**src/rtl/i2c_scl_gen.sv**
```systemverilog
// I2C bit-clock generator: SCL, a quarter-phase-leading reference clock and four phase strobes.
// Optional macro I2C_SCL_STRETCH_EN lets a low bus SCL hold the SCL-high phase (slave clock stretch).
module i2c_scl_gen #(
  parameter int CNT_W = 8
) (
  input  logic             i_clk,
  input  logic             i_rst,
  input  logic             i_en,
  input  logic [CNT_W-1:0] i_div,
  input  logic             i_scl_in,
  output logic             o_scl_out,
  output logic             o_ref_out,
  output logic             o_fall_stb,
  output logic             o_change_stb,
  output logic             o_rise_stb,
  output logic             o_sample_stb,
  output logic             o_busy,
  output logic             o_stretching
);

  typedef enum logic {S_IDLE, S_RUN} state_t;
  typedef enum logic [1:0] {P0 = 2'd0, P1 = 2'd1, P2 = 2'd2, P3 = 2'd3} phase_t;

  state_t           r_state;
  phase_t           r_phase;
  logic [CNT_W-1:0] r_cnt;
  logic [CNT_W-1:0] r_div_q;
  logic             r_stretching;

  logic [CNT_W-1:0] w_div_eff;
  logic             w_last;
  logic             w_hold;
  logic             w_run;
  logic             w_cnt0;

  assign w_div_eff = (i_div == '0) ? CNT_W'(1) : i_div;
  assign w_last    = (r_cnt == r_div_q - CNT_W'(1));

`ifdef I2C_SCL_STRETCH_EN
  // A slave pulling SCL low during the high phase freezes both counter and phase.
  assign w_hold = (r_phase == P2) && !i_scl_in;
`else
  logic w_unused_scl;
  assign w_unused_scl = i_scl_in;
  assign w_hold       = 1'b0;
`endif

  always_ff @(posedge i_clk) begin
    if (i_rst) begin
      r_state      <= S_IDLE;
      r_phase      <= P0;
      r_cnt        <= '0;
      r_div_q      <= CNT_W'(1);
      r_stretching <= 1'b0;
    end else begin
      r_stretching <= 1'b0;
      case (r_state)
        S_IDLE: begin
          if (i_en) begin
            r_state <= S_RUN;
            r_phase <= P0;
            r_cnt   <= '0;
            r_div_q <= w_div_eff;
          end
        end
        S_RUN: begin
          if (w_hold) begin
            r_stretching <= 1'b1;
          end else if (!w_last) begin
            r_cnt <= r_cnt + CNT_W'(1);
          end else begin
            r_cnt <= '0;
            if (r_phase != P3) begin
              r_phase <= phase_t'(r_phase + 2'd1);
            end else if (i_en) begin
              // Divisor is only reloaded on a period boundary.
              r_phase <= P0;
              r_div_q <= w_div_eff;
            end else begin
              r_state <= S_IDLE;
            end
          end
        end
        default: r_state <= S_IDLE;
      endcase
    end
  end

  assign w_run  = (r_state == S_RUN);
  assign w_cnt0 = (r_cnt == '0);

  assign o_scl_out    = !w_run || r_phase[1];
  assign o_ref_out    = w_run && ((r_phase == P1) || (r_phase == P2));
  assign o_fall_stb   = w_run && (r_phase == P0) && w_cnt0;
  assign o_change_stb = w_run && (r_phase == P1) && w_cnt0;
  // cnt stays 0 through a stretch that starts on P2 entry; suppress the repeat.
  assign o_rise_stb   = w_run && (r_phase == P2) && w_cnt0 && !r_stretching;
  assign o_sample_stb = w_run && (r_phase == P3) && w_cnt0;
  assign o_busy       = w_run;
  assign o_stretching = r_stretching;

endmodule

```
**config.mk**
```make
export PLATFORM = asap7
export DESIGN_NAME = i2c_scl_gen
export DESIGN_NICKNAME = d
export VERILOG_FILES = /design/src/rtl/i2c_scl_gen.sv
export SDC_FILE = /design/constraint.sdc
export NUM_CORES = 1
export LEC_CHECK = 0
export BUFFER_PORTS_ARGS = -buffer_cell BUFx2_ASAP7_75t_R
export CAP_MARGIN = 20
export CORE_ASPECT_RATIO = 1.5
export CORE_MARGIN = 1
export CORE_UTILIZATION = 30
export CORNER = BC
export CTS_CLUSTER_SIZE = 8
export DETAILED_ROUTE_END_ITERATION = 7
export PLACE_DENSITY_LB_ADDON = 0.12
export SETUP_SLACK_MARGIN = 2.0
export SKIP_CTS_REPAIR_TIMING = 1
export SYNTH_ARGS = -nofsm -noshare
export SYNTH_HDL_FRONTEND = slang
export SYNTH_SLANG_ARGS = --single-unit
export TNS_END_PERCENT = 50
```
**constraint.sdc**
```tcl
# times in ps, capacitances in fF
create_clock -name i_clk -period 420 [get_ports i_clk]
set_clock_uncertainty 20 [all_clocks]
set_input_delay 42 -clock i_clk [delete_from_list [all_inputs] [get_ports i_clk]]
set_output_delay 42 -clock i_clk [all_outputs]
set_load 1 [all_outputs]
```
==> impl_metrics.ini, run 1 <==
[worst_setup_path]
cp_cell_sequence = INVx1, AND2x2, AND3x1, BUFx2
crit_arrival_ps = 213
cpPeakStageDelay_ps = 76
critPathLaunchType = register
crit_family = flip-flops
crit_path_max_fanout = 16
crit_required_ps = 358
worstRegToRegCells = 6
worstPathBufferInverterCount = 2
reg2reg_from = r_div_q[1]
r2r_end = r_div_q[5]
cpMaxStageDelayCell = DFFHQNx1
cp-end-kind = primary output
path_class = reg2out
rrSetupSlack_ps = 158

[sta]
layout_min_cycle_time_ps = 275.4
max_freq_mhz = 3631
setup-violations-final = 0
slew_headroom_pct = 70.81
tightest_slew_ps = 93.40
rsz0062_at_grt = no
period_share_pct = 65.57
slew_viol_final = 0
hold_violations = 0
layout_setup_ws_ps = 144.6
setup_tns_ps = 0

[synth]
synth_cell_types = 33
ys_ff_latch = 19
seq_area_frac_synth_pct = 28.90
synth_nets = 163
yosysWarnings = 1
avgSynthCellArea_um2 = 0.1270
netlist_area_um2 = 19.17
synth_cells = 151

[clock_network]
clock_latency_ps = 34
cts_sinks = 19
cts_root_buffer = BUFx2
cts.clk_slew.worst_paths_ps = 23
cts-htree-levels = 1
clock_path_buffers = 2
cts_made_buffers = 3
cts_tree = built

[routing]
dr.first_iter.drc_count = 14
antenna_left = 0
m3_length_um = 187
drt-m2-wl_um = 127
drt_wl_total_um = 345
wl_per_cell_um = 1.487
wl_m4_um = 15
drc_errors = 0
dr.max_layer_used = M5
drt_first_pass_iters = 2
routed_via_density = 5.474
num_vias = 1270

[finish]
fin_util_pct = 35.71
final-instance-count-excl-fill = 232
nets = 175
area_growth_pct = 14.07
diodes = 0
drive_gt1_share_pct = 45.68

[min_path]
whs_endpoint = o_busy
hp-class = in2reg
min_from = i_rst
whs_path_depth = 2

[pwr]
pwr-share-comb_pct = 25.4
switchingPower_uw = 45.39
p_leak_uw = 0.01333
fin_total_pwr_uw = 151.1
seqPwrFrac_pct = 51.9
power_density_nw_per_um2 = 6908
ir_drop_mv = 1.470
intPower_uw = 105.7
power_switching_share_pct = 30.04
p_clk_share_pct = 22.6

[die]
coreArea_um2 = 61.24
std_cell_rows = 35
die_x_um = 8.527
die-area_um2 = 100.5
ioPinCount = 20
start_util_pct = 31.31
die_h_um = 11.79

[place]
gp_congestion = 0.5137
dp_hpwl_um = 276.2
dp_cells = 228
io_buffers = 17
place_ws_ps = 153.2

[global_route]
grt_usage_pct = 4.640
grt_pass1_vias = 1308
grt_pass1_wl_um = 584
grt-ovfl-total = 0
grt_max_degree = 17

[job]
cap_viol_max_count = 0

[run_status]
status = finished clean
state kept, by name (all words and copies together) (netlist names):
register,flops
o_busy,1
r_cnt,8
r_div_q,8
r_phase,2
per-layer routing:
metal	up-vias	GRT usage (%)
M7	-	0
M6	0	0
M5	0	1.868
M4	16	1.455
M3	31	9.997
M2	691	9.147
M1	532	-
cells in the mapped netlist (all sizes together):
cell    count  share of area, %
AOI221      1               1.1
NOR2       12               5.5
AO32        1              0.61
TIELO       1              0.23
INV        14               3.2
AND5        3               1.8
OA31        2               2.3
OR2         2              0.91
AOI21       2               1.2
NOR3        1              0.84
OA21        1              0.53
AND2       17               7.8
AO211       1               1.2
OR4         3               1.6
DFFHQN     19                29
AND4        6               3.3
AND3       10               4.6
NAND3       1              0.84
NAND2       3               1.4
XOR2        7               5.9
AO21       11               5.6
BUF        10               4.6
OAI21       4               2.4
OA211       8               4.9
OR3         1              0.46
XNOR2       9               7.7
AOI211      1              0.91
power by group through the flow:
stage	registers (uW)	logic, uW	clock network (uW)
after detailed placement	81.2	38.4	0
after global routing	78.9	40.4	36.6
after CTS	78.5	38.6	34.4
after global placement	81.1	38.2	0
after floorplan	78.5	36.9	0
final	78.4	38.4	34.2
cell usage in the layout (no fill, tap or decap):
cell type / count
BUFx2: 21
DFFHQNx1: 19
AND2x2: 17
INVx1: 14
NOR2x1: 12
AND3x1: 10
OA211x2: 8
XOR2x2: 7
XNOR2x2: 7
AO21x2: 7
AND4x1: 5
OAI21x1: 4
AO21x1: 4
AND5x1: 3
NAND2x1: 3
OR4x1: 3
OR2x2: 2
OA31x2: 2
XNOR2x1: 2
AOI21x1: 2
AND4x2: 1
AOI221x1: 1
OR3x1: 1
NAND3x1: 1
AO211x2: 1
AOI211x1: 1
AO32x1: 1
OA21x2: 1
NOR3x1: 1
TIELOx1: 1
through the flow:
stage          area (um^2)  hold WS (ps)
6_report             21.87         6.815
3_3_place_gp         21.58         34.88
5_1_grt              21.87         5.958
3_5_place_dp         21.58         35.20
4_1_cts              21.87         6.409
2_1_floorplan        19.17         30.86
cell families after synthesis:
group                  share of synthesized area, %
AND/OR/NAND/NOR                               28.90
AO/OA/AOI/OAI                                 20.68
buffers and inverters                         7.757
flip-flops                                    28.90
XOR/XNOR                                      13.54
other                                        0.2281
worst max path at each step:
| stage | start | endpoint | slack [ps] | depth (start not counted) |
|---|---|---|---|---|
| global placement | r_div_q[1] | r_div_q[2] | 154 | 6 |
| floorplan | r_div_q[1] | r_div_q[1] | 180 | 7 |
| CTS | o_busy | o_fall_stb | 145 | 4 |
| global route | o_busy | o_change_stb | 134 | 4 |
| detailed placement | r_div_q[1] | r_div_q[5] | 153 | 6 |
| finish | o_busy | o_fall_stb | 145 | 4 |
area by class of cell:
type,instances,area [um^2]
multi-input cells,107,12.10
well taps,70,2.041
repair buffers,17,1.239
inverters,14,0.6124
flip-flops and latches,19,5.540
tie cells,1,0.04374
fillers,325,39.37
clock buffers,4,0.2916
No activity file was read; power rests on OpenSTA's default activity.
==> run 2, diff against run 1 <==
==> constraint.sdc (replaced) <==
# times in ps, capacitances in fF
create_clock -name i_clk -period 275 [get_ports i_clk]
set_clock_uncertainty 20 [all_clocks]
set_input_delay 27.5 -clock i_clk [delete_from_list [all_inputs] [get_ports i_clk]]
set_output_delay 27.5 -clock i_clk [all_outputs]
set_load 1 [all_outputs]
==> impl_metrics.ini, run 2 (same netlist as run 1, synthesis figures left out) <==
[die]
die_x_um = 8.527
coreArea_um2 = 61.24
start_util_pct = 31.31
die-area_um2 = 100.5
die_h_um = 11.79
ioPinCount = 20
std_cell_rows = 35

[global_route]
grt_pass1_wl_um = 591
grt_usage_pct = 4.684
top_usage_layer = M3
m4_usage_pct = 1.413
grt_pass1_vias = 1351
grt_use_m3_pct = 10.18
grt_max_degree = 14
grt-ovfl-total = 0
use_m2_pct = 9.263

[routing]
drt_first_pass_iters = 2
dr.first_iter.drc_count = 27
drt-m2-wl_um = 134
antenna_left = 0
num_vias = 1292
drt_wl_total_um = 357
m3_length_um = 192
wl_per_cell_um = 1.500
wl_m4_um = 16
routed_via_density = 5.429
drc_errors = 0

[worst_setup_path]
crit_path_max_fanout = 10
critPathLaunchType = register
worstRegToRegCells = 6
cp-end-kind = register
path_class = reg2reg
crit_required_ps = 291
crit_arrival_ps = 265

[sta]
setup-violations-final = 0
slew_headroom_pct = 79.80
period_share_pct = 90.57
tightest_slew_ps = 64.63
layout_min_cycle_time_ps = 249.1
rsz0062_at_grt = no
setup_tns_ps = 0
slew_viol_final = 0
max_freq_mhz = 4015
hold_violations = 0

[finish]
area_growth_pct = 16.73
reg_top3 = r_cnt: 8 flops, r_div_q: 8 flops, r_phase: 2 flops
nets = 181
post-route-cell-area_um2 = 22.38
fillCellCount = 314
drive_gt1_share_pct = 47.62
diodes = 0
final_common_cell = BUFx2
final_cell_mix = BUFx2 (22), DFFHQNx1 (19), AND2x2 (17)

[clock_network]
cts_made_buffers = 3
clock_path_buffers = 2
clock_latency_ps = 34
cts-htree-levels = 1
cts_tree = built
cts_sinks = 19
cts.clk_slew.worst_paths_ps = 25
cts_root_buffer = BUFx2

[place]
place_area_um2 = 22.02
io_buffers = 17
gp_congestion = 0.5224
dp_hpwl_um = 286.8

[run_status]
status = finished clean

[pwr]
power_density_nw_per_um2 = 10420
ir_drop_mv = 1.792
p_leak_uw = 0.01394

[min_path]
whs_path_depth = 3
hp-class = in2reg

[job]
cap_viol_max_count = 0
-- run 2: changes by cell type in the layout (fill, tap and decap cells not counted), sizes merged --
cell,before,now
BUF,21,27
-- run 2: critical path, cell delays in order (launching register included) --
cell and delay, ps:
DFFHQNx1 48, AND4x2 38, AND5x1 32, OR3x1 16, AND4x1 43, OAI21x1 26, AO21x2 26
-- run 2: cell type report --
| class | instances | area [um^2] | area share [%] |
|---|---|---|---|
| flip-flops and latches | 19 | 5.540 | 24.76 |
| tie cells | 1 | 0.04374 | 0.1954 |
| inverters | 14 | 0.6124 | 2.736 |
| repair buffers | 23 | 1.750 | 7.818 |
| clock buffers | 4 | 0.2916 | 1.303 |
| multi-input cells | 107 | 12.10 | 54.07 |
| well taps | 70 | 2.041 | 9.121 |
-- run 2: path summary, 6_finish.rpt --
kind                    from    endpoint  slack, ps
setup / recovery  r_div_q[3]  r_div_q[1]         26
hold / removal         i_rst      o_busy          5
setup reg to reg  r_div_q[3]  r_div_q[1]         26
hold reg to reg     r_cnt[2]    r_cnt[2]         36
-- run 2: routing by layer --
metal	part of all wire [%]	vias to the layer above
M4	4.5	12
M1	-	544
M6	0	0
M7	0	-
M3	54	35
M5	3.6	0
M2	38	701
-- run 2: metrics by stage --
stage               worst slack, ps  total power [uW]  hold WS, ps  cells  util (%)
finish                        25.94             233.3        4.925    238     36.55
global route                  19.84             240.3        5.162    238     36.55
CTS                           26.36             234.2       -7.379    237     36.43
detailed placement            21.80             184.9        31.60    233     35.95
global placement              23.43             184.4        31.40    233     35.95
floorplan                     34.84             176.3        20.32    151         -
-- run 2: where the power goes --
part / switching [uW] / total (uW) / internal, uW
Clock: 32.9 / 52.4 / 19.5
Combinational: 29.9 / 63.7 / 33.8
Sequential: 7.15 / 117 / 110
Total: 70.0 / 233 / 163
